Note: the PDK is modified. The flow below ran on IHP SG13G2 with a modified .lib file, in which the cells' delays, pin capacitances and power were randomly rescaled. The results are therefore not those of the original IHP SG13G2. The other PDK files (.lef, .gds, wire RC) are unchanged.

===== config.mk =====
export PLATFORM = ihp-sg13g2
export DESIGN_NAME = ex_div_unit
export DESIGN_NICKNAME = d
export VERILOG_FILES = /design/src/rtl/ex_div_unit.sv
export SDC_FILE = /design/constraint.sdc
export NUM_CORES = 1
export LEC_CHECK = 0
export BUFFER_PORTS_ARGS = -buffer_cell sg13g2_buf_2
export CAP_MARGIN = 10
export CELL_PAD_IN_SITES_DETAIL_PLACEMENT = 0
export CELL_PAD_IN_SITES_GLOBAL_PLACEMENT = 1
export CORE_MARGIN = 22
export CORE_UTILIZATION = 40
export CTS_CLUSTER_DIAMETER = 30
export DETAILED_ROUTE_END_ITERATION = 6
export GPL_TIMING_DRIVEN = 0
export LIB_FILES = /design/modified/sg13g2_stdcell_typ_1p20V_25C.lib
export PLACE_DENSITY = 0.86
export SYNTH_ARGS = -nofsm -noshare
export SYNTH_HDL_FRONTEND = slang
export SYNTH_SLANG_ARGS = --single-unit

===== constraint.sdc =====
create_clock -name CLK -period 2.1 [get_ports CLK]
set_clock_uncertainty 0.05 [all_clocks]
set_input_delay 0.21 -clock CLK [delete_from_list [all_inputs] [get_ports CLK]]
set_output_delay 0.21 -clock CLK [all_outputs]
set_load 0.01 [all_outputs]

===== src/rtl/ex_div_unit.sv =====
// Iterative RV32M divide unit for the EX stage: DIV/DIVU/REM/REMU by restoring
// division, one quotient bit per cycle, holding the pipeline through STALL.
module ex_div_unit #(
  parameter int XLEN  = 32,
  parameter int CNT_W = 6
) (
  input  logic            CLK,
  input  logic            RST,
  input  logic            DIV_VALID,
  input  logic [2:0]      FUNC3,
  input  logic [XLEN-1:0] OPERAND_A,
  input  logic [XLEN-1:0] OPERAND_B,
  input  logic            FLUSH,
  output logic            STALL,
  output logic [XLEN-1:0] DIV_RESULT,
  output logic            DIV_RESULT_VALID,
  output logic            BUSY
);

  typedef enum logic [1:0] {S_IDLE, S_CALC, S_DONE} state_t;

  localparam logic [CNT_W-1:0] LAST    = CNT_W'(XLEN - 1);
  localparam logic [XLEN-1:0]  MIN_NEG = {1'b1, {(XLEN-1){1'b0}}};

  state_t            state_q, state_d;
  logic [CNT_W-1:0]  count_q, count_d;
  logic [XLEN-1:0]   quo_q, quo_d;
  logic [XLEN-1:0]   rem_q, rem_d;
  logic [XLEN-1:0]   dvs_q, dvs_d;
  logic [XLEN-1:0]   res_q, res_d;
  logic              is_rem_q, is_rem_d;
  logic              neg_quo_q, neg_quo_d;
  logic              neg_rem_q, neg_rem_d;

  logic              sgn_op, a_neg, b_neg;
  logic [XLEN-1:0]   a_mag, b_mag;
  logic [XLEN:0]     rem_sh, diff;
  logic [XLEN-1:0]   quo_nx, rem_nx, fixed;
  logic              unused_func3;

  // FUNC3[2] is implied by DIV_VALID; only the low bits select the operation.
  assign unused_func3 = FUNC3[2];

  assign sgn_op = ~FUNC3[0];
  assign a_neg  = sgn_op & OPERAND_A[XLEN-1];
  assign b_neg  = sgn_op & OPERAND_B[XLEN-1];
  assign a_mag  = a_neg ? (~OPERAND_A + 1'b1) : OPERAND_A;
  assign b_mag  = b_neg ? (~OPERAND_B + 1'b1) : OPERAND_B;

  // One restoring step; rem stays below the divisor so the shifted value fits XLEN+1.
  assign rem_sh = {rem_q, quo_q[XLEN-1]};
  assign diff   = rem_sh - {1'b0, dvs_q};
  assign quo_nx = {quo_q[XLEN-2:0], ~diff[XLEN]};
  assign rem_nx = diff[XLEN] ? rem_sh[XLEN-1:0] : diff[XLEN-1:0];

  // Sign fix-up applied on the final iteration so the result is registered into DONE.
  always_comb begin
    fixed = '0;
    if (is_rem_q) fixed = neg_rem_q ? (~rem_nx + 1'b1) : rem_nx;
    else          fixed = neg_quo_q ? (~quo_nx + 1'b1) : quo_nx;
  end

  always_comb begin
    state_d   = state_q;
    count_d   = count_q;
    quo_d     = quo_q;
    rem_d     = rem_q;
    dvs_d     = dvs_q;
    res_d     = res_q;
    is_rem_d  = is_rem_q;
    neg_quo_d = neg_quo_q;
    neg_rem_d = neg_rem_q;
    unique case (state_q)
      S_IDLE: begin
        if (DIV_VALID && !FLUSH) begin
          is_rem_d  = FUNC3[1];
          neg_quo_d = a_neg ^ b_neg;
          neg_rem_d = a_neg;
          count_d   = '0;
          rem_d     = '0;
          quo_d     = a_mag;
          dvs_d     = b_mag;
          if (OPERAND_B == '0) begin
            res_d   = FUNC3[1] ? OPERAND_A : '1;
            state_d = S_DONE;
          end else if (sgn_op && OPERAND_A == MIN_NEG && OPERAND_B == '1) begin
            res_d   = FUNC3[1] ? '0 : MIN_NEG;
            state_d = S_DONE;
          end else begin
            state_d = S_CALC;
          end
        end
      end
      S_CALC: begin
        if (FLUSH || !DIV_VALID) begin
          state_d = S_IDLE;
        end else begin
          quo_d   = quo_nx;
          rem_d   = rem_nx;
          count_d = count_q + 1'b1;
          if (count_q == LAST) begin
            res_d   = fixed;
            state_d = S_DONE;
          end
        end
      end
      S_DONE:  state_d = S_IDLE;
      default: state_d = S_IDLE;
    endcase
  end

  always_ff @(posedge CLK) begin
    if (RST) begin
      state_q   <= S_IDLE;
      count_q   <= '0;
      quo_q     <= '0;
      rem_q     <= '0;
      dvs_q     <= '0;
      res_q     <= '0;
      is_rem_q  <= 1'b0;
      neg_quo_q <= 1'b0;
      neg_rem_q <= 1'b0;
    end else begin
      state_q   <= state_d;
      count_q   <= count_d;
      quo_q     <= quo_d;
      rem_q     <= rem_d;
      dvs_q     <= dvs_d;
      res_q     <= res_d;
      is_rem_q  <= is_rem_d;
      neg_quo_q <= neg_quo_d;
      neg_rem_q <= neg_rem_d;
    end
  end

  assign STALL            = DIV_VALID & ~FLUSH & (state_q != S_DONE);
  assign DIV_RESULT_VALID = (state_q == S_DONE) & ~FLUSH;
  assign BUSY             = (state_q == S_CALC);
  assign DIV_RESULT       = res_q;

endmodule


===== ihp-sg13g2_excerpts/config.mk =====
# Some lines of ihp-sg13g2/config.mk
# A value set with ?= is a default, which the design's own settings replace.
export DONT_USE_CELLS += \
sg13g2_lgcp_1 \
sg13g2_sighold \
sg13g2_slgcp_1 \
sg13g2_dfrbp_2
export CORE_MARGIN ?= 17.5
export PLACE_DENSITY ?= 0.65
export MIN_ROUTING_LAYER    ?= Metal2
export MAX_ROUTING_LAYER    ?= Metal5

===== ihp-sg13g2_excerpts/tech.lef =====
# Some lines of ihp-sg13g2/lef/sg13g2_tech.lef
LAYER Metal1
  TYPE ROUTING ;
  DIRECTION HORIZONTAL ;
  PITCH 0.42 ;
  WIDTH 0.16 ;
END Metal1
LAYER Metal2
  TYPE ROUTING ;
  DIRECTION VERTICAL ;
  PITCH 0.48 ;
  WIDTH 0.20 ;
END Metal2
LAYER Metal3
  TYPE ROUTING ;
  DIRECTION HORIZONTAL ;
  PITCH 0.42 ;
  WIDTH 0.20 ;
END Metal3
LAYER Metal4
  TYPE ROUTING ;
  DIRECTION VERTICAL ;
  PITCH 0.48 ;
  WIDTH 0.20 ;
END Metal4
LAYER Metal5
  TYPE ROUTING ;
  DIRECTION HORIZONTAL ;
  PITCH 0.42 ;
  WIDTH 0.20 ;
END Metal5
# Some lines of ihp-sg13g2/lef/sg13g2_stdcell.lef
SITE CoreSite
  CLASS CORE ;
  SIZE 0.48 BY 3.78 ;
END CoreSite

===== ihp-sg13g2_excerpts/setRC.tcl =====
# Some lines of ihp-sg13g2/setRC.tcl
# kohm/um and pF/um, for estimates until the routed wires are extracted.
set_layer_rc -layer Metal2 -resistance 2.53519E-03 -capacitance 1.69121E-04
set_layer_rc -layer Metal3 -resistance 1.54329E-03 -capacitance 1.82832E-04
set_layer_rc -layer Metal4 -resistance 6.31424E-04 -capacitance 1.66454E-04
set_layer_rc -layer Metal5 -resistance 6.84051E-04 -capacitance 8.57431E-05
set_wire_rc -signal -resistance 2.07259E-03 -capacitance 1.73072E-04
set_wire_rc -clock -resistance 2.48603E-03 -capacitance 1.44812E-04

===== ihp-sg13g2_excerpts/modified/cells.lib =====
/* Modified .lib (not the original IHP SG13G2 values) */
/* An excerpt, not the whole library; the values are the modified ones that the flow read. It holds,
   for a selection of cell families, the type with the most instances after synthesis of run 1. Some
   cells of the worst setup path after synthesis of run 1 are included. Delay tables are given for
   some arcs of that path, cut to the rows and columns near its slews and loads. Of an arc's
   conditions, only those that set its delay on the path are kept. The other tables are samples, cut
   to their first index points. Other cells, attributes and tables are omitted. */
/* /design/modified/sg13g2_stdcell_typ_1p20V_25C.lib (modified) */
library (sg13g2_stdcell_typ_1p20V_25C) {
  delay_model : table_lookup;
  capacitive_load_unit (1,pf);
  leakage_power_unit : "1pW";
  time_unit : "1ns";
  voltage_unit : "1V";
  nom_voltage : 1.2;
  power_lut_template (POWER_7x7ds1) {
    variable_1 : input_transition_time;
    variable_2 : total_output_net_capacitance;
  }
  lu_table_template (TIMING_DELAY_7x7ds1) {
    variable_1 : input_net_transition;
    variable_2 : total_output_net_capacitance;
  }
  power_lut_template (passive_POWER_7x1ds1) {
    variable_1 : input_transition_time;
  }
  cell (sg13g2_a21oi_1) {
    area : 9.072;
    cell_leakage_power : 73.2653;
    pin (Y) {
      direction : "output";
      function : "!((A1*A2)+B1)";
      max_capacitance : 0.3;
    }
    pin (A1) {
      direction : "input";
      capacitance : 0.00265225;
    }
    pin (A2) {
      direction : "input";
      capacitance : 0.00268355;
    }
    pin (B1) {
      direction : "input";
      capacitance : 0.0025329;
    }
  }
  cell (sg13g2_a221oi_1) {
    area : 14.5152;
    pin (Y) {
      direction : "output";
      function : "!((A1*A2)+(B1*B2)+C1)";
      max_capacitance : 0.3;
      timing () {
        related_pin : "B2";
        timing_sense : negative_unate;
        timing_type : combinational;
        when : "(A1 * !A2 * B1 * !C1)";
        cell_fall (TIMING_DELAY_7x7ds1) {
          index_1 ("0.0186, 0.0966");
          index_2 ("0.001, 0.0234");
          values ( \
            "0.044898, 0.130101", \
            "0.0720061, 0.163908" \
          );
        }
      }
    }
    pin (A1) {
      direction : "input";
      capacitance : 0.00261056;
    }
    pin (A2) {
      direction : "input";
      capacitance : 0.00264217;
    }
    pin (B1) {
      direction : "input";
      capacitance : 0.00257359;
    }
    pin (B2) {
      direction : "input";
      capacitance : 0.00265812;
    }
    pin (C1) {
      direction : "input";
      capacitance : 0.00251319;
    }
  }
  cell (sg13g2_and2_1) {
    area : 9.072;
    cell_leakage_power : 101.831;
    pin (X) {
      direction : "output";
      function : "(A*B)";
      max_capacitance : 0.3;
    }
    pin (A) {
      direction : "input";
      capacitance : 0.00233916;
    }
    pin (B) {
      direction : "input";
      capacitance : 0.00233323;
    }
  }
  cell (sg13g2_and3_2) {
    area : 12.7008;
    pin (X) {
      direction : "output";
      function : "(A*B*C)";
      max_capacitance : 0.6;
      timing () {
        related_pin : "A";
        timing_sense : positive_unate;
        timing_type : combinational;
        cell_rise (TIMING_DELAY_7x7ds1) {
          index_1 ("0.0966, 0.174, 0.3294");
          index_2 ("0.001, 0.0468");
          values ( \
            "0.0894785, 0.143919", \
            "0.106231, 0.161625", \
            "0.131831, 0.189512" \
          );
        }
      }
    }
    pin (A) {
      direction : "input";
      capacitance : 0.0023501;
    }
    pin (B) {
      direction : "input";
      capacitance : 0.00232204;
    }
    pin (C) {
      direction : "input";
      capacitance : 0.00232561;
    }
  }
  cell (sg13g2_buf_1) {
    area : 7.2576;
    cell_leakage_power : 103.698;
    pin (X) {
      direction : "output";
      function : "A";
      max_capacitance : 0.3;
    }
    pin (A) {
      direction : "input";
      capacitance : 0.00162964;
    }
  }
  cell (sg13g2_buf_4) {
    area : 14.5152;
    pin (X) {
      direction : "output";
      function : "A";
      max_capacitance : 1.2;
      timing () {
        related_pin : "A";
        timing_sense : positive_unate;
        timing_type : combinational;
        cell_fall (TIMING_DELAY_7x7ds1) {
          index_1 ("0.0186, 0.0966");
          index_2 ("0.001, 0.0936");
          values ( \
            "0.034969, 0.0709218", \
            "0.0559133, 0.0924308" \
          );
        }
      }
    }
    pin (A) {
      direction : "input";
      capacitance : 0.00266555;
    }
  }
  cell (sg13g2_dfrbpq_1) {
    area : 48.9888;
    cell_leakage_power : 250.153;
    pin (Q) {
      direction : "output";
      function : "IQ";
      max_capacitance : 0.3;
      timing () {
        related_pin : "CLK";
        timing_sense : non_unate;
        timing_type : rising_edge;
        cell_fall (TIMING_DELAY_7x7ds1) {
          index_1 ("0.0186, 0.0966, 0.174");
          index_2 ("0.001, 0.0234");
          values ( \
            "0.0910282, 0.12338", \
            "0.113217, 0.145643", \
            "0.128134, 0.160543" \
          );
        }
      }
    }
    pin (CLK) {
      direction : "input";
      capacitance : 0.00254811;
      internal_power () {
        rise_power (passive_POWER_7x1ds1) {
          index_1 ("0.0186, 0.0966");
          values ( \
            "0.0127038, 0.0122596" \
          );
        }
      }
    }
    pin (D) {
      direction : "input";
      capacitance : 0.00130605;
    }
    pin (RESET_B) {
      direction : "input";
      capacitance : 0.00467973;
    }
    ff (IQ,IQN) {
      clear : "RESET_B'";
      clocked_on : "CLK";
      next_state : "D";
    }
  }
  cell (sg13g2_inv_1) {
    area : 5.4432;
    cell_leakage_power : 54.1828;
    pin (Y) {
      direction : "output";
      function : "!(A)";
      max_capacitance : 0.3;
      timing () {
        related_pin : "A";
        timing_sense : negative_unate;
        timing_type : combinational;
        cell_rise (TIMING_DELAY_7x7ds1) {
          index_1 ("0.0186, 0.0966, 0.174");
          index_2 ("0.001, 0.0234, 0.039");
          values ( \
            "0.0195365, 0.0806521, 0.12173", \
            "0.0378417, 0.12101, 0.163725", \
            "0.0469863, 0.152978, 0.200675" \
          );
        }
      }
    }
    pin (A) {
      direction : "input";
      capacitance : 0.00283878;
    }
  }
  cell (sg13g2_mux2_1) {
    area : 18.144;
    cell_leakage_power : 231.559;
    pin (X) {
      direction : "output";
      function : "(!S*A0)+(S*A1)";
      max_capacitance : 0.3;
      timing () {
        related_pin : "A0";
        timing_sense : positive_unate;
        timing_type : combinational;
        cell_rise (TIMING_DELAY_7x7ds1) {
          index_1 ("0.0186, 0.0966, 0.174");
          index_2 ("0.001, 0.0234, 0.039");
          values ( \
            "0.0598771, 0.1134, 0.147043", \
            "0.0867929, 0.140568, 0.174284", \
            "0.105109, 0.159561, 0.193385" \
          );
        }
      }
    }
    pin (A0) {
      direction : "input";
      capacitance : 0.00219663;
    }
    pin (A1) {
      direction : "input";
      capacitance : 0.00227884;
    }
    pin (S) {
      direction : "input";
      capacitance : 0.00398974;
    }
  }
  cell (sg13g2_nand2_1) {
    area : 7.2576;
    cell_leakage_power : 70.6837;
    pin (Y) {
      direction : "output";
      function : "!(A*B)";
      max_capacitance : 0.3;
    }
    pin (A) {
      direction : "input";
      capacitance : 0.00216445;
    }
    pin (B) {
      direction : "input";
      capacitance : 0.00223359;
    }
  }
  cell (sg13g2_nand3_1) {
    area : 9.072;
    pin (Y) {
      direction : "output";
      function : "!(A*B*C)";
      max_capacitance : 0.3;
      timing () {
        related_pin : "C";
        timing_sense : negative_unate;
        timing_type : combinational;
        cell_fall (TIMING_DELAY_7x7ds1) {
          index_1 ("0.0186, 0.0966");
          index_2 ("0.001, 0.0234");
          values ( \
            "0.0308616, 0.103957", \
            "0.0447622, 0.120832" \
          );
        }
      }
    }
    pin (A) {
      direction : "input";
      capacitance : 0.00215983;
    }
    pin (B) {
      direction : "input";
      capacitance : 0.00225712;
    }
    pin (C) {
      direction : "input";
      capacitance : 0.00223438;
    }
  }
  cell (sg13g2_nor2_1) {
    area : 7.2576;
    cell_leakage_power : 82.9235;
    pin (Y) {
      direction : "output";
      function : "!(A+B)";
      max_capacitance : 0.3;
      internal_power () {
        related_pin : "B";
        rise_power (POWER_7x7ds1) {
          index_1 ("0.0186, 0.0966");
          index_2 ("0.001, 0.0234");
          values ( \
            "0.00339231, 0.0040268", \
            "0.00326562, 0.00364214" \
          );
        }
      }
    }
    pin (A) {
      direction : "input";
      capacitance : 0.00328393;
    }
    pin (B) {
      direction : "input";
      capacitance : 0.00315258;
    }
  }
  cell (sg13g2_nor2b_2) {
    area : 12.7008;
    pin (Y) {
      direction : "output";
      function : "!(A+!B_N)";
      max_capacitance : 0.6;
      timing () {
        related_pin : "B_N";
        timing_sense : positive_unate;
        timing_type : combinational;
        cell_fall (TIMING_DELAY_7x7ds1) {
          index_1 ("0.0186, 0.0966, 0.174");
          index_2 ("0.001, 0.0468, 0.078");
          values ( \
            "0.0651461, 0.120693, 0.154293", \
            "0.0993612, 0.155884, 0.189547", \
            "0.122278, 0.180099, 0.213847" \
          );
        }
      }
    }
    pin (A) {
      direction : "input";
      capacitance : 0.00612538;
    }
    pin (B_N) {
      direction : "input";
      capacitance : 0.00289491;
    }
  }
  cell (sg13g2_o21ai_1) {
    area : 9.072;
    cell_leakage_power : 106.378;
    pin (Y) {
      direction : "output";
      function : "!((A1+A2)*B1)";
      max_capacitance : 0.3;
      timing () {
        related_pin : "A1";
        timing_sense : negative_unate;
        timing_type : combinational;
        cell_rise (TIMING_DELAY_7x7ds1) {
          index_1 ("0.0186, 0.0966");
          index_2 ("0.001, 0.0234, 0.039");
          values ( \
            "0.0441154, 0.147594, 0.218449", \
            "0.0629299, 0.168981, 0.240024" \
          );
        }
      }
    }
    pin (A1) {
      direction : "input";
      capacitance : 0.0034727;
    }
    pin (A2) {
      direction : "input";
      capacitance : 0.00344082;
    }
    pin (B1) {
      direction : "input";
      capacitance : 0.00330592;
    }
  }
  cell (sg13g2_or3_1) {
    area : 12.7008;
    cell_leakage_power : 101.196;
    pin (X) {
      direction : "output";
      function : "(A+B+C)";
      max_capacitance : 0.3;
    }
    pin (A) {
      direction : "input";
      capacitance : 0.00280177;
    }
    pin (B) {
      direction : "input";
      capacitance : 0.00272984;
    }
    pin (C) {
      direction : "input";
      capacitance : 0.00259533;
    }
  }
  cell (sg13g2_or4_2) {
    area : 16.3296;
    pin (X) {
      direction : "output";
      function : "(A+B+C+D)";
      max_capacitance : 0.6;
      timing () {
        related_pin : "A";
        timing_sense : positive_unate;
        timing_type : combinational;
        cell_rise (TIMING_DELAY_7x7ds1) {
          index_1 ("0.0966, 0.174");
          index_2 ("0.001, 0.0468");
          values ( \
            "0.128023, 0.20693", \
            "0.162382, 0.243162" \
          );
        }
      }
    }
    pin (A) {
      direction : "input";
      capacitance : 0.00277335;
    }
    pin (B) {
      direction : "input";
      capacitance : 0.00269474;
    }
    pin (C) {
      direction : "input";
      capacitance : 0.00266058;
    }
    pin (D) {
      direction : "input";
      capacitance : 0.0025683;
    }
  }
  cell (sg13g2_tiehi) {
    area : 7.2576;
    cell_leakage_power : 28.4524;
    pin (L_HI) {
      direction : "output";
      function : "1";
    }
  }
  cell (sg13g2_xnor2_1) {
    area : 14.5152;
    cell_leakage_power : 185.029;
    pin (Y) {
      direction : "output";
      function : "!(A^B)";
      max_capacitance : 0.3;
      timing () {
        related_pin : "B";
        timing_sense : non_unate;
        timing_type : combinational;
        cell_rise (TIMING_DELAY_7x7ds1) {
          index_1 ("0.0966, 0.174");
          index_2 ("0.001, 0.0234");
          values ( \
            "0.0558249, 0.160005", \
            "0.0689585, 0.185368" \
          );
        }
      }
      internal_power () {
        related_pin : "B";
        rise_power (POWER_7x7ds1) {
          index_1 ("0.0186, 0.0966");
          index_2 ("0.001, 0.0234");
          values ( \
            "0.012807, 0.0127538", \
            "0.0122641, 0.0125179" \
          );
        }
      }
    }
    pin (A) {
      direction : "input";
      capacitance : 0.00489096;
    }
    pin (B) {
      direction : "input";
      capacitance : 0.00442683;
    }
  }
}

(results with the modified .lib)
======== The excerpt's cells in the synthesized netlist of run 1 ========
instances and area
  cell                           number  area of all instances (µm²)
  nor2_1                         251     1821.7
  buf_1                          216     1567.6
  o21ai_1                        178     1614.8
  nand2_1                        151     1095.9
  a21oi_1                        141     1279.2
  dfrbpq_1                       139     6809.4
  xnor2_1                        126     1828.9
  inv_1                          90      489.9
  a221oi_1                       67      972.5
  nand3_1                        44      399.2
  and2_1                         34      308.4
  buf_4                          24      348.4
  or3_1                          18      228.6
  mux2_1                         10      181.4
  nor2b_2                        6       76.2
  or4_2                          1       16.3
  and3_2                         1       12.7
  tiehi                          1       7.3
  types not in the excerpt (25)  450     5259.1
  total                          1948    24317.5

======== Worst setup path after synthesis of run 1, arc by arc ========
Ideal clock, no wire load.
launch
  path kind ............................... flip-flop to flip-flop
  launch clock arrival .................... 0.0000 ns
arcs
  cell      arc       edge in and out  slew at the input (ns)  load (pF)  arc delay (ns)  output arrival (ns)
  dfrbpq_1  CLK to Q  rise to fall     0.0000                  0.0121     0.1017          0.1017
  buf_16    A to X    fall to fall     0.0273                  0.0116     0.0387          0.1404
  nor2b_2   B_N to Y  fall to fall     0.0104                  0.0061     0.0677          0.2081
  buf_8     A to X    fall to fall     0.0252                  0.0157     0.0400          0.2481
  nand2b_1  A_N to Y  fall to fall     0.0122                  0.0027     0.0362          0.2843
  or4_1     B to X    fall to fall     0.0169                  0.0053     0.2055          0.4898
  or2_1     A to X    fall to fall     0.0515                  0.0095     0.1349          0.6247
  nor4_2    C to Y    fall to rise     0.0487                  0.0120     0.1551          0.7799
  or4_2     A to X    rise to rise     0.1515                  0.0072     0.1633          0.9432
  a221oi_1  B2 to Y   rise to fall     0.0373                  0.0026     0.0574          1.0006
  buf_4     A to X    fall to fall     0.0611                  0.0323     0.0586          1.0592
  buf_16    A to X    fall to fall     0.0226                  0.0339     0.0397          1.0989
  nor4_2    A to Y    fall to rise     0.0126                  0.0044     0.1208          1.2197
  xnor2_1   B to Y    rise to rise     0.0966                  0.0152     0.1218          1.3416
  and3_2    A to X    rise to rise     0.1181                  0.0070     0.1013          1.4429
  nand3_1   C to Y    rise to fall     0.0265                  0.0091     0.0590          1.5018
  nor4_2    C to Y    fall to rise     0.0568                  0.0118     0.1562          1.6581
  a21oi_2   A2 to Y   rise to fall     0.1504                  0.0080     0.0892          1.7473
  nor4_2    D to Y    fall to rise     0.0527                  0.0062     0.0969          1.8442
  nor4_2    C to Y    rise to fall     0.1080                  0.0013     0.0551          1.8993
at the end point
  arrival time ............................ 1.8993 ns
  data required time ...................... 1.9781 ns
  setup slack ............................. 0.0788 ns

(results with the modified .lib)
==> run summary, run 1 <==
The flow ran to the end, but the final reports show violations. The final reports fail on max-fanout violations, negative setup slack. The signed area change from the synthesized netlist to the final layout is 26.1%. The power share of the sequential group came out at 0.416. The leftover overflow at the end of global routing is 0. The number of hold buffers added after CTS was 0. The synthesized area came out at 24,300 um2. The post-detailed-placement half-perimeter wirelength came out at between 50 and 60 mm. The core outline area came out at just over 60,000 um2. The simple logic cell fraction of the synthesized area came out at 0.290.

Setup repair after global routing could not meet its margin everywhere. The endpoint required time on the critical path came out at about 2.2 ns. Port buffering added 57 buffers.

Wire segments on Metal4 add up to about 6.0 mm in the final route. The final number of max-transition violations is 0. The worst hold path belongs to the class in2reg. Of the total power, combinational logic draws 0.163.

The count of final hold-check violations came out at 0. The via count normalized by instance count came out at 6.12. The floorplan die height is 291 um. For this block, the via count after detailed routing is 15.3k. The H-tree depth reported by CTS is 5. The compound-cell area share of the yosys netlist came out at 0.183. The worst setup margin is -0.310 ns. The count of inserted antenna diode cells came out at 0. The first global-routing pass estimated between 100 and 150 mm of wire. The floorplan step defined a die boundary enclosing 84,400 um2. The die boundary width came out at 291 um. The nature of the critical path startpoint is a flop.

The number of remaining DRC errors is 0. In the layout the commonest cells are sg13g2_buf_1 (442), sg13g2_nor2_1 (239), sg13g2_o21ai_1 (178). The switching fraction of total power is 0.174. The initial antenna violation count came out at 0. The Yosys warning count is 1. The routed design uses 30.4 mm of Metal3 wire.

The total power density per cell area is 336 nW/um2. The critical path class is reg2reg. The number of max-fanout violations in the final report is 1. The routability-driven placement congestion ratio is ~0.51.

The clock transition at the register clock pins on the worst setup and hold paths after CTS came out at 0.01 ns. The cell-internal power is 8.50 mW. In the final timing run, aggregate negative setup slack is -4.72 ns. The beginning of the worst hold path is OPERAND_B[0].

STA classifies the critical path endpoint as a flop. Yosys attributes the largest share of cell area to sg13g2_dfrbpq_1 (28%), sg13g2_xnor2_1 (7.5%), sg13g2_nor2_1 (7.5%). The share of total power dissipated in the clock network is 0.420. The sequential standard cell area is 6810 um2. The clock sink count came out at 139. The largest net degree at the start of global routing came out at 17. In the final layout, the share of cells above drive strength 1 is 0.151. The critical register-to-register path startpoint is rem_q[16]$_SDFFE_PP0P_. The worst voltage drop across the vdd grid is 14,400 uV. The library cell used most frequently in the layout, excluding fill and tap cells, is sg13g2_buf_1. Derived from the worst setup path, the maximum achievable clock frequency is between 400 and 500 MHz.

The total number of nets in the final design came out at 2,559. The tool flagged a number of max-cap violations equal to 0. Of all cell types, the one taking the most synthesized area is sg13g2_dfrbpq_1. The clock latency at the later pin of the worst-skew pair is 0.18 ns. The flop and latch count out of synthesis came out at 139.

The detailed-router iteration count before antenna repair came out at 4. Dividing the final minimum period by the clock period gives 1.15. Counting the buffers created by CTS gives 49. The routed wire length is 72.4 mm. The count of fill cells added during filler insertion is 3,681. Summing all multi-input logic gate instances after layout gives 14,500 um2. The fraction of synthesized cell area in xor and xnor cells came out at 0.100.

The flow inserted 0 tap cells. The routed wirelength normalized by instance count is 29.0 um. The critical path starts at rem_q[16]$_SDFFE_PP0P_. TritonCTS built the clock tree. The dominant cell type by count on the critical path is sg13g2_buf_1. The analysis attributes to cell leakage a power of roughly 1100 nW.

The remaining max-slew budget at the tightest pin came out at 0.870. The setup-violating endpoint count in the final report came out at 33. The routed design could run at a clock period as short as 2.41 ns. After synthesis, the share of cell area in mux cells is 0.00746.

Hold timing on the final database bottoms out at a slack of 0.130 ns. For this block, wires on Metal2 add up to 35.6 mm. On the worst path, the slowest cell contributes a delay of 0.17 ns. The combinational family with the most area after synthesis is simple AND/OR/NAND/NOR gates. On the critical path, the stage with the largest delay is an instance of sg13g2_or3_1. The cell count after synthesis came out at a little under 2k. The synthesized area per cell is 12.5 um2.

The number of placement rows is 65. Across every metal layer, demand over resource in global routing totals 0.108. The number of DRC violations after detailed-routing iteration 0 is 1,166. The count of nets left with antenna violations once routing finished came out at 0. The largest driver fanout on the critical path is 6.

The arrival time of the worst setup path came out at 2.46 ns. The count of distinct cell types in the synthesized netlist is 43. The tree is rooted in a sg13g2_buf_8. The initial standard-cell utilization of the core came out at 0.402. The top cell type's share of synthesized area came out at 0.280.

At the pin with the least slew margin, the transition time is 0.327 ns. The portion of the post-synthesis area used by sequential elements came out at 0.280. The switching power total is 1.79 mW. The number of I/O pins is 106. The number of global-route vias before repair is between 10k and 15k. No sink is reached through more buffers than the 3 on the longest clock path.
registers in the layout, indices dropped and copies added, names as in the netlist:
register    cells
neg_quo_q       1
dvs_q          32
is_rem_q        1
count_q         6
neg_rem_q       1
state_q         2
DIV_RESULT     32
rem_q          32
quo_q          32
metrics by stage:
step           area [um2]  worst slack [ns]  cells  total power, mW   util
2_1_floorplan       25300            0.0788   2086             5.39      -
3_3_place_gp        25800            -0.345   2143             5.67  0.427
3_5_place_dp        26500            -0.876   2236             5.75  0.438
4_1_cts             29800            -0.162   2416             10.2  0.493
5_1_grt             30700            -0.462   2497             10.5  0.507
6_report            30700            -0.310   2497             10.3  0.507
final timing paths:
check / to / slack (ns) / depth (start not counted)
setup / recovery: DIV_RESULT[17]$_SDFFE_PP0P_ / -0.31 / 54
hold / removal: dvs_q[0]$_SDFFE_PP0P_ / 0.13 / 3
setup reg to reg: DIV_RESULT[17]$_SDFFE_PP0P_ / -0.31 / 54
hold reg to reg: DIV_RESULT[18]$_SDFFE_PP0P_ / 0.13 / 2
logic make-up (layout without fill, tap and decap cells):
group / after synthesis / after routing
AND/OR/NAND/NOR: 801 / 801
AO/OA/AOI/OAI: 435 / 435
buffers and inverters: 394 / 805
XOR/XNOR: 168 / 168
flip-flops: 139 / 139
multiplexers: 10 / 10
other: 1 / 139
final cells by class:
class / instances / area share
tie cells: 139 / 0.0329
repair buffers: 359 / 0.108
multi-input cells: 1414 / 0.473
plain buffers: 291 / 0.0920
clock buffers: 60 / 0.0543
inverters: 95 / 0.0172
flip-flops and latches: 139 / 0.222
synth_stat cells:
cell / instances
sg13g2_nor2_1: 251
sg13g2_buf_1: 216
sg13g2_o21ai_1: 178
sg13g2_nand2_1: 151
sg13g2_a21oi_1: 141
sg13g2_dfrbpq_1: 139
sg13g2_xnor2_1: 126
sg13g2_inv_1: 90
sg13g2_nor3_1: 71
sg13g2_a221oi_1: 67
sg13g2_nand2b_1: 65
sg13g2_nor2b_1: 51
sg13g2_nand3_1: 44
sg13g2_xor2_1: 42
sg13g2_buf_2: 39
sg13g2_and2_1: 34
sg13g2_buf_4: 24
sg13g2_a22oi_1: 23
sg13g2_a21o_1: 20
sg13g2_nand4_1: 19
sg13g2_and4_1: 18
sg13g2_nor4_1: 18
sg13g2_or3_1: 18
sg13g2_buf_8: 15
sg13g2_or2_1: 14
sg13g2_mux2_1: 10
sg13g2_nor4_2: 10
sg13g2_and3_1: 8
sg13g2_or4_1: 7
sg13g2_a21oi_2: 6
sg13g2_nor2b_2: 6
sg13g2_buf_16: 5
sg13g2_inv_2: 5
sg13g2_nand3b_1: 4
sg13g2_nor2_2: 3
sg13g2_or3_2: 3
sg13g2_and3_2: 1
sg13g2_nand2_2: 1
sg13g2_nand2b_2: 1
sg13g2_nor3_2: 1
sg13g2_or2_2: 1
sg13g2_or4_2: 1
sg13g2_tiehi: 1
what timing repair did:
| item | CTS | global route |
|---|---|---|
| gates resized for setup | 112 | 51 |
| pin swaps | 103 | 85 |
| setup buffers | 126 | 90 |
| endpoints found under the setup margin | 47 | 39 |
routing by layer:
| layer | track usage | vias up | share of wire |
|---|---|---|---|
| Metal1 | - | 7488 | - |
| Metal2 | 0.267 | 6977 | 0.49 |
| Metal3 | 0.167 | 811 | 0.42 |
| Metal4 | 0.00929 | 14 | 0.083 |
| Metal5 | 0.00134 | - | 0.0042 |
power by group through the flow:
stage	sequential, mW	clock (mW)	combinational (mW)
final	4.28	4.33	1.68
after global routing	4.29	4.45	1.80
after CTS	4.28	4.32	1.59
after detailed placement	4.30	0	1.45
after global placement	4.30	0	1.37
after floorplan	4.30	0	1.09
critical path: cells and delay by family (launching register included):
kind | cells | cell delay (ns)
compound gates | 1 | 0.07
xor+xnor | 2 | 0.17
buf+inv | 50 | 1.75
flops | 1 | 0.10
simple gates | 1 | 0.17
(Power assumes the default switching activity.)
==> run 2, diff against run 1 <==
SKIP_CTS_REPAIR_TIMING = 1   (was unset)
(results with the modified .lib)
==> run 2 against run 1 <==
  * The run still ends with max-fanout violations, negative setup slack unresolved
  * Total power is 0.54% lower
  * Hold slack hardly changed
  * Maximum frequency is 0.55% lower
  * Global-route usage is 0.45 points lower
  * Die area stayed put
  * Sequential share of layout area is 0.50 points higher
  * Setup slack worse by 0.013 ns
  * Core utilization is 1.1 points lower
  * Non-clock buffer count is 87 lower
  * Cell count is 3.5% lower
  * Register-to-register slack hardly changed
  * Wire length is 3.6% lower
  * Critical path type unchanged
  * Largest cell class unchanged
==> run summary, run 2 (synthesized netlist as in run 1, its figures left out) <==
After global routing the overflow that remains totals 0. The amount of wire on Metal3 after detailed routing came out at 29.8 mm. The count of nets left with antenna violations after detail routing came out at 0.

The flow ran to the end, but the final reports show violations. The period utilization is 1.15. The initial antenna violation count came out at 0. The floorplan die height came out at 291 um. The setup TNS after final layout came out at -4.88 ns.

Setup repair after global routing could not meet its margin everywhere. For this block, the initial DRC count from the detailed router was 1,059. The core outline area is 60,500 um2. The count of inserted antenna diode cells came out at 0. The number of cells on the worst reg-to-reg path came out at 27. The setup-violating endpoint count in the final report came out at 30. The number of tap cells added at floorplan is 0. The clock latency at the later pin of the worst-skew pair came out at 0.18 ns. The first global-routing pass estimated 101 mm of wire. The share of total power dissipated in the clock network is 0.422.

The arrival time of the worst setup path is 2.48 ns. The maximum buffer depth of the clock tree is 3. The max-capacitance violation count is 0. In the post-route analysis, the smallest setup slack over all paths is -0.323 ns. In the routed layout, each cell is associated on average with a via count of 6.21. The static leakage power is 1150 nW. In this run the critical register-to-register path is captured at DIV_RESULT[24]$_SDFFE_PP0P_. The maximum frequency from static timing analysis is 413 MHz. The wire length on Metal4 is around 5.2 mm. The number of cells traversed by the worst hold path is 2. The detailed-router iteration count before antenna repair is 5. The portion of total power attributed to combinational logic came out at 0.159. The worst voltage drop across the vdd grid is about 12,000 uV.

The remaining max-slew budget at the tightest pin came out at 0.865. The post-detailed-placement half-perimeter wirelength is around 56 mm. The beginning of the worst hold path is DIV_RESULT[18]$_SDFFE_PP0P_. Entering global routing, the biggest net connects 17 pins. The class of the most critical hold timing path is reg2reg.

In the layout the commonest cells are sg13g2_buf_1 (370), sg13g2_nor2_1 (240), sg13g2_o21ai_1 (178). The total chip power came out at 10.2 mW. The highest layer touched by signal routing is Metal5.

The element type at the critical path end is a flop. The initial standard-cell utilization of the core came out at 0.402. Of the cells placed in the final design, the portion with a size suffix greater than 1 is 0.149.

The routed wirelength normalized by instance count is 29.0 um. The total number of nets in the final design is 2,472. The number of global-route vias before repair came out at around 14k.

The number of I/O pins came out at approximately 110. At the pin with the least slew margin, the transition time is between 0.3 and 0.4 ns. The signed area change from the synthesized netlist to the final layout came out at 23.3%. The register-to-register path setup slack came out at -0.32 ns. The die footprint is 84,400 um2.

The TritonCTS clock tree is built. The routability-driven placement congestion ratio came out at 0.506. The number of placement rows came out at 65.

The checks that failed: max-fanout violations, negative setup slack. The setup slack at placement came out at -0.876 ns. The largest driver fanout on the critical path is 8.

The clock transition at the register clock pins on the worst setup and hold paths after CTS is 0.02 ns. The endpoint required time on the critical path came out at 2.16 ns. The total power density per cell area came out at approximately 340 nW/um2. The total of buffers placed on input and output ports is 57.

In the global route stage, overall resource usage came out at 0.104. The endpoint of the worst hold path is DIV_RESULT[18]$_SDFFE_PP0P_. The leading cell type in the layout, fill and taps excluded is sg13g2_buf_1. The routed wire length is about 70 mm.

The number of remaining DRC errors came out at 0. The final number of max-transition violations is 0. The H-tree depth reported by CTS is 5. The number of max-fanout violations in the final report came to 1.

The switching fraction of total power came out at 0.173. The critical register-to-register path startpoint is dvs_q[9]$_SDFFE_PP0P_. The clock period minus worst slack came out at around 2.4 ns. The tree is rooted in a sg13g2_buf_8.

The power share of the sequential group came out at 0.418. The die is 291 um wide. The cell-internal power came out at 8.46 mW. The overall via count from detail_route is around 15k. CTS saw between 100 and 150 sinks. By startpoint and endpoint, the worst setup path is classified as reg2reg.

The number of clock buffers inserted by TritonCTS is 49. The count of final hold-check violations came out at 0. STA classifies the critical path startpoint as a flop. The switching power total is 1.77 mW. The detailed router put a total of roughly 34 mm of wire on Metal2.
run 2: cell types whose count changed in the layout (fill, tap and decap cells not counted), sizes merged:
cell  previous run  this run
buf            710       623
run 2: power groups by stage:
stage                     Sequential (mW)  Clock, mW  Combinational (mW)
after global routing                 4.29       4.44                1.75
after detailed placement             4.30          0                1.45
after global placement               4.30          0                1.37
after floorplan                      4.30          0                1.09
after CTS                            4.28       4.32                1.45
final                                4.28       4.32                1.63
run 2: cell type report:
type	count	area [um2]
tie cells	139	1010
clock buffers	60	1660
inverters	95	526
plain buffers	295	2920
flip-flops and latches	139	6810
multi-input cells	1414	14500
repair buffers	268	2560
fillers	3707	30500
run 2: how the worst max path moves through the flow:
stage | to | cells after the start | from | slack (ns)
after detailed placement | DIV_RESULT[24]$_SDFFE_PP0P_ | 25 | dvs_q[6]$_SDFFE_PP0P_ | -0.88
after CTS | DIV_RESULT[24]$_SDFFE_PP0P_ | 25 | dvs_q[6]$_SDFFE_PP0P_ | -0.86
after global routing | DIV_RESULT[24]$_SDFFE_PP0P_ | 28 | rem_q[15]$_SDFFE_PP0P_ | -0.47
after floorplan | DIV_RESULT[31]$_SDFFE_PP0P_ | 19 | rem_q[25]$_SDFFE_PP0P_ | 0.08
final | DIV_RESULT[24]$_SDFFE_PP0P_ | 27 | dvs_q[9]$_SDFFE_PP0P_ | -0.32
after global placement | DIV_RESULT[30]$_SDFFE_PP0P_ | 20 | OPERAND_A[0] | -0.34
run 2: worst max-delay path: stages, from the launching register on:
cell	delay, ns
sg13g2_dfrbpq_1	0.10
sg13g2_buf_2	0.04
sg13g2_buf_2	0.06
sg13g2_nor2b_2	0.13
sg13g2_nor3_2	0.06
sg13g2_and2_1	0.05
sg13g2_a221oi_1	0.20
sg13g2_buf_8	0.07
sg13g2_nor4_2	0.03
sg13g2_buf_2	0.05
sg13g2_buf_1	0.04
sg13g2_or4_2	0.22
sg13g2_a221oi_1	0.12
sg13g2_buf_4	0.08
sg13g2_buf_16	0.04
sg13g2_buf_16	0.03
sg13g2_buf_16	0.03
sg13g2_buf_16	0.03
sg13g2_buf_16	0.03
sg13g2_buf_16	0.03
sg13g2_nand2_2	0.03
sg13g2_or4_1	0.21
sg13g2_o21ai_1	0.09
sg13g2_xnor2_1	0.11
sg13g2_o21ai_1	0.06
sg13g2_a221oi_1	0.19
sg13g2_o21ai_1	0.09
sg13g2_nor2b_1	0.08
run 2: per-layer routing:
| layer | GRT usage | vias to the layer above |
|---|---|---|
| Metal1 | - | 7326 |
| Metal2 | 0.256 | 6858 |
| Metal3 | 0.163 | 745 |
| Metal4 | 0.00572 | 31 |
| Metal5 | 0.00126 | - |
run 2: metrics by stage:
step           cells  instance area [um2]  utilization  hold WS (ns)
3_5_place_dp    2236                26500        0.438         0.124
4_1_cts         2296                28200        0.466         0.113
6_report        2410                30000        0.496         0.130
2_1_floorplan   2086                25300            -         0.125
3_3_place_gp    2143                25800        0.427         0.122
5_1_grt         2410                30000        0.496         0.118
==> run 3, diff against run 2 <==
SETUP_SLACK_MARGIN = 0.05   (was unset)
(results with the modified .lib)
==> run 3 against run 2 <==
  * Via count down 0.22%
  * The run still ends with max-fanout violations, negative setup slack unresolved
  * Combinational power about the same
  * First-iteration DRC count up 0.66%
  * Cell count down 0.37%
  * Critical path depth unchanged
  * Global-route usage unchanged
==> run summary, run 3 (synthesized netlist as in run 1, its figures left out) <==
The cell chosen for the clock root is sg13g2_buf_8. The detail route stage leaves a number of antenna-violating nets equal to 0. The count of inserted antenna diode cells is 0. For this run, the slowest stage of the critical path takes 0.22 ns. The number of DRC violations after detailed-routing iteration 0 is between 1k and 1.5k. The final number of max-transition violations is 0. The flow ran to the end, but the final reports show violations. The design received a total of 0 well taps at floorplan.

After detailed routing, the number of vias per cell comes to 6.22. The core outline area came out at just over 60,000 um2. Entering global routing, the biggest net connects 17 pins. The library cells used most frequently in the layout, excluding fill and tap cells, are sg13g2_buf_1 (360), sg13g2_nor2_1 (240), sg13g2_o21ai_1 (178). The static leakage power is 1150 nW. The tightest min-delay check is of the reg2reg type. The number of placement rows is 65.

The first-pass GRT wire length came out at slightly above 100 mm. The die footprint came out at between 80,000 and 90,000 um2. Counting every sink on the clock net gives 139.

The family with the most delay on the worst path is simple AND/OR/NAND/NOR gates. The tool flagged a number of max-cap violations equal to 0. The number of buffers and inverters on the critical path is 12. The detailed-router iteration count before antenna repair came out at 5. Setup repair after global routing could not meet its margin everywhere. In the routed design, unresolved DRC markers number 0. The setup-violating endpoint count in the final report came out at 33. The number of I/O pins came out at approximately 110. The number of max-fanout violations in the final report came out at 1.

Hold timing on the final database bottoms out at a slack of 0.127 ns. The number of clock buffers inserted by TritonCTS came out at 49. The initial antenna violation count is 0. The clock reaches the later pin of the worst-skew pair after roughly 0.18 ns.

The post-detailed-placement half-perimeter wirelength is between 50 and 60 mm. The pin slew with the least headroom to its limit came out at between 0.3 and 0.4 ns. The H-tree depth reported by CTS came out at 5.

The final reports fail on max-fanout violations, negative setup slack. The library cell used most frequently in the layout, excluding fill and tap cells, is sg13g2_buf_1. The arrival time of the worst setup path is 2.50 ns. The maximum buffer depth of the clock tree is 3.

The total number of nets in the final design is 2,463. The clock period minus worst slack is 2.44 ns. Timing would allow up to 411 MHz. The routability-driven placement congestion ratio is roughly 0.51.

In the final layout, the share of cells above drive strength 1 is 0.147. The count of final hold-check violations is 0. The worst setup margin came out at -0.336 ns.

The overall via count from detail_route came out at 14.9k. The setup slack at placement is -0.876 ns. The worst setup path is launched from a flop. The worst setup path is captured at a flop. The remaining max-slew budget at the tightest pin is 0.877.

The final core utilization is 0.495. The number of global-route vias before repair came out at 14.0k. Clock-pin slew was measured on the worst setup and hold paths at roughly 0.02 ns. The total of buffers placed on input and output ports is 57. Data on the critical path is required at its endpoint by 2.16 ns.

For this run, the total global-route usage over all layers was measured as 0.104. The setup path with the least slack is of type reg2reg. The cell type of the slowest stage on the worst timing path is sg13g2_or4_2.

The floorplan die height came out at around 290 um. The routed wire length is 69.8 mm. The total power density per cell area is 341 nW/um2. The leftover overflow at the end of global routing is 0. The period utilization came out at 1.16.

The total chip power is 10.2 mW. Counting stages on the worst path, the most repeated cell is sg13g2_buf_16. The die is 291 um wide. Along the worst path, the maximum fanout reaches 8. The initial standard-cell utilization of the core came out at 0.402.

The worst voltage drop across the vdd grid came out at 11,700 uV. The routed wirelength normalized by instance count is 29.1 um. TritonCTS built the clock tree. Relative to the synthesized area, the layout overhead comes to 23.2%.
-- run 3: cell types whose count changed in the layout (fill, tap and decap cells not counted), sizes merged --
cell  change
buf       -9
-- run 3: path summary, 6_finish.rpt --
path	end	cells past startpoint	slack, ns	startpoint
worst max-delay path	DIV_RESULT[24]$_SDFFE_PP0P_	27	-0.34	dvs_q[6]$_SDFFE_PP0P_
worst min-delay path	DIV_RESULT[18]$_SDFFE_PP0P_	2	0.13	DIV_RESULT[18]$_SDFFE_PP0P_
worst max register to register	DIV_RESULT[24]$_SDFFE_PP0P_	27	-0.34	dvs_q[6]$_SDFFE_PP0P_
worst min register to register	DIV_RESULT[18]$_SDFFE_PP0P_	2	0.13	DIV_RESULT[18]$_SDFFE_PP0P_
-- run 3: through the flow --
step / cells / cell area [um2] / setup TNS [ns]
2_1_floorplan: 2086 / 25300 / 0
4_1_cts: 2296 / 28200 / -22.22
5_1_grt: 2401 / 30000 / -10.80
3_5_place_dp: 2236 / 26500 / -22.82
3_3_place_gp: 2143 / 25800 / -7.51
6_report: 2401 / 30000 / -5.89
-- run 3: layout make-up --
| class | instances | area (um2) |
|---|---|---|
| Buffer | 299 | 2950 |
| Timing Repair Buffer | 255 | 2540 |
| Fill cell | 3713 | 30500 |
| Sequential cell | 139 | 6810 |
| Tie cell | 139 | 1010 |
| Inverter | 95 | 526 |
| Multi-Input combinational cell | 1414 | 14500 |
| Clock buffer | 60 | 1660 |
-- run 3: worst register-to-register path: stages (launching register included) --
cell and delay [ns]:
sg13g2_dfrbpq_1 0.09, sg13g2_buf_2 0.04, sg13g2_buf_2 0.06, sg13g2_nor2b_2 0.10
sg13g2_nor2_1 0.04, sg13g2_or2_1 0.11, sg13g2_a221oi_1 0.20, sg13g2_buf_8 0.07
sg13g2_nor4_2 0.03, sg13g2_buf_2 0.05, sg13g2_buf_1 0.04, sg13g2_or4_2 0.22
sg13g2_a221oi_1 0.12, sg13g2_buf_4 0.08, sg13g2_buf_16 0.04, sg13g2_buf_16 0.03
sg13g2_buf_16 0.03, sg13g2_buf_16 0.03, sg13g2_buf_16 0.03, sg13g2_buf_16 0.03
sg13g2_nand2_2 0.03, sg13g2_or4_1 0.21, sg13g2_o21ai_1 0.09, sg13g2_xnor2_1 0.11
sg13g2_o21ai_1 0.06, sg13g2_a221oi_1 0.18, sg13g2_o21ai_1 0.10, sg13g2_nor2b_1 0.08
-- run 3: power breakdown --
group          internal, mW  switching (mW)  total (mW)
registers              4.27          0.0155        4.28
clock network          3.37           0.957        4.33
logic                 0.818           0.801        1.62
-- run 3: per-layer routing --
metal | routed length, um | track usage
Metal5 | 251 | 0.00126
Metal4 | 5090 | 0.00572
Metal3 | 29800 | 0.163
Metal2 | 34600 | 0.256
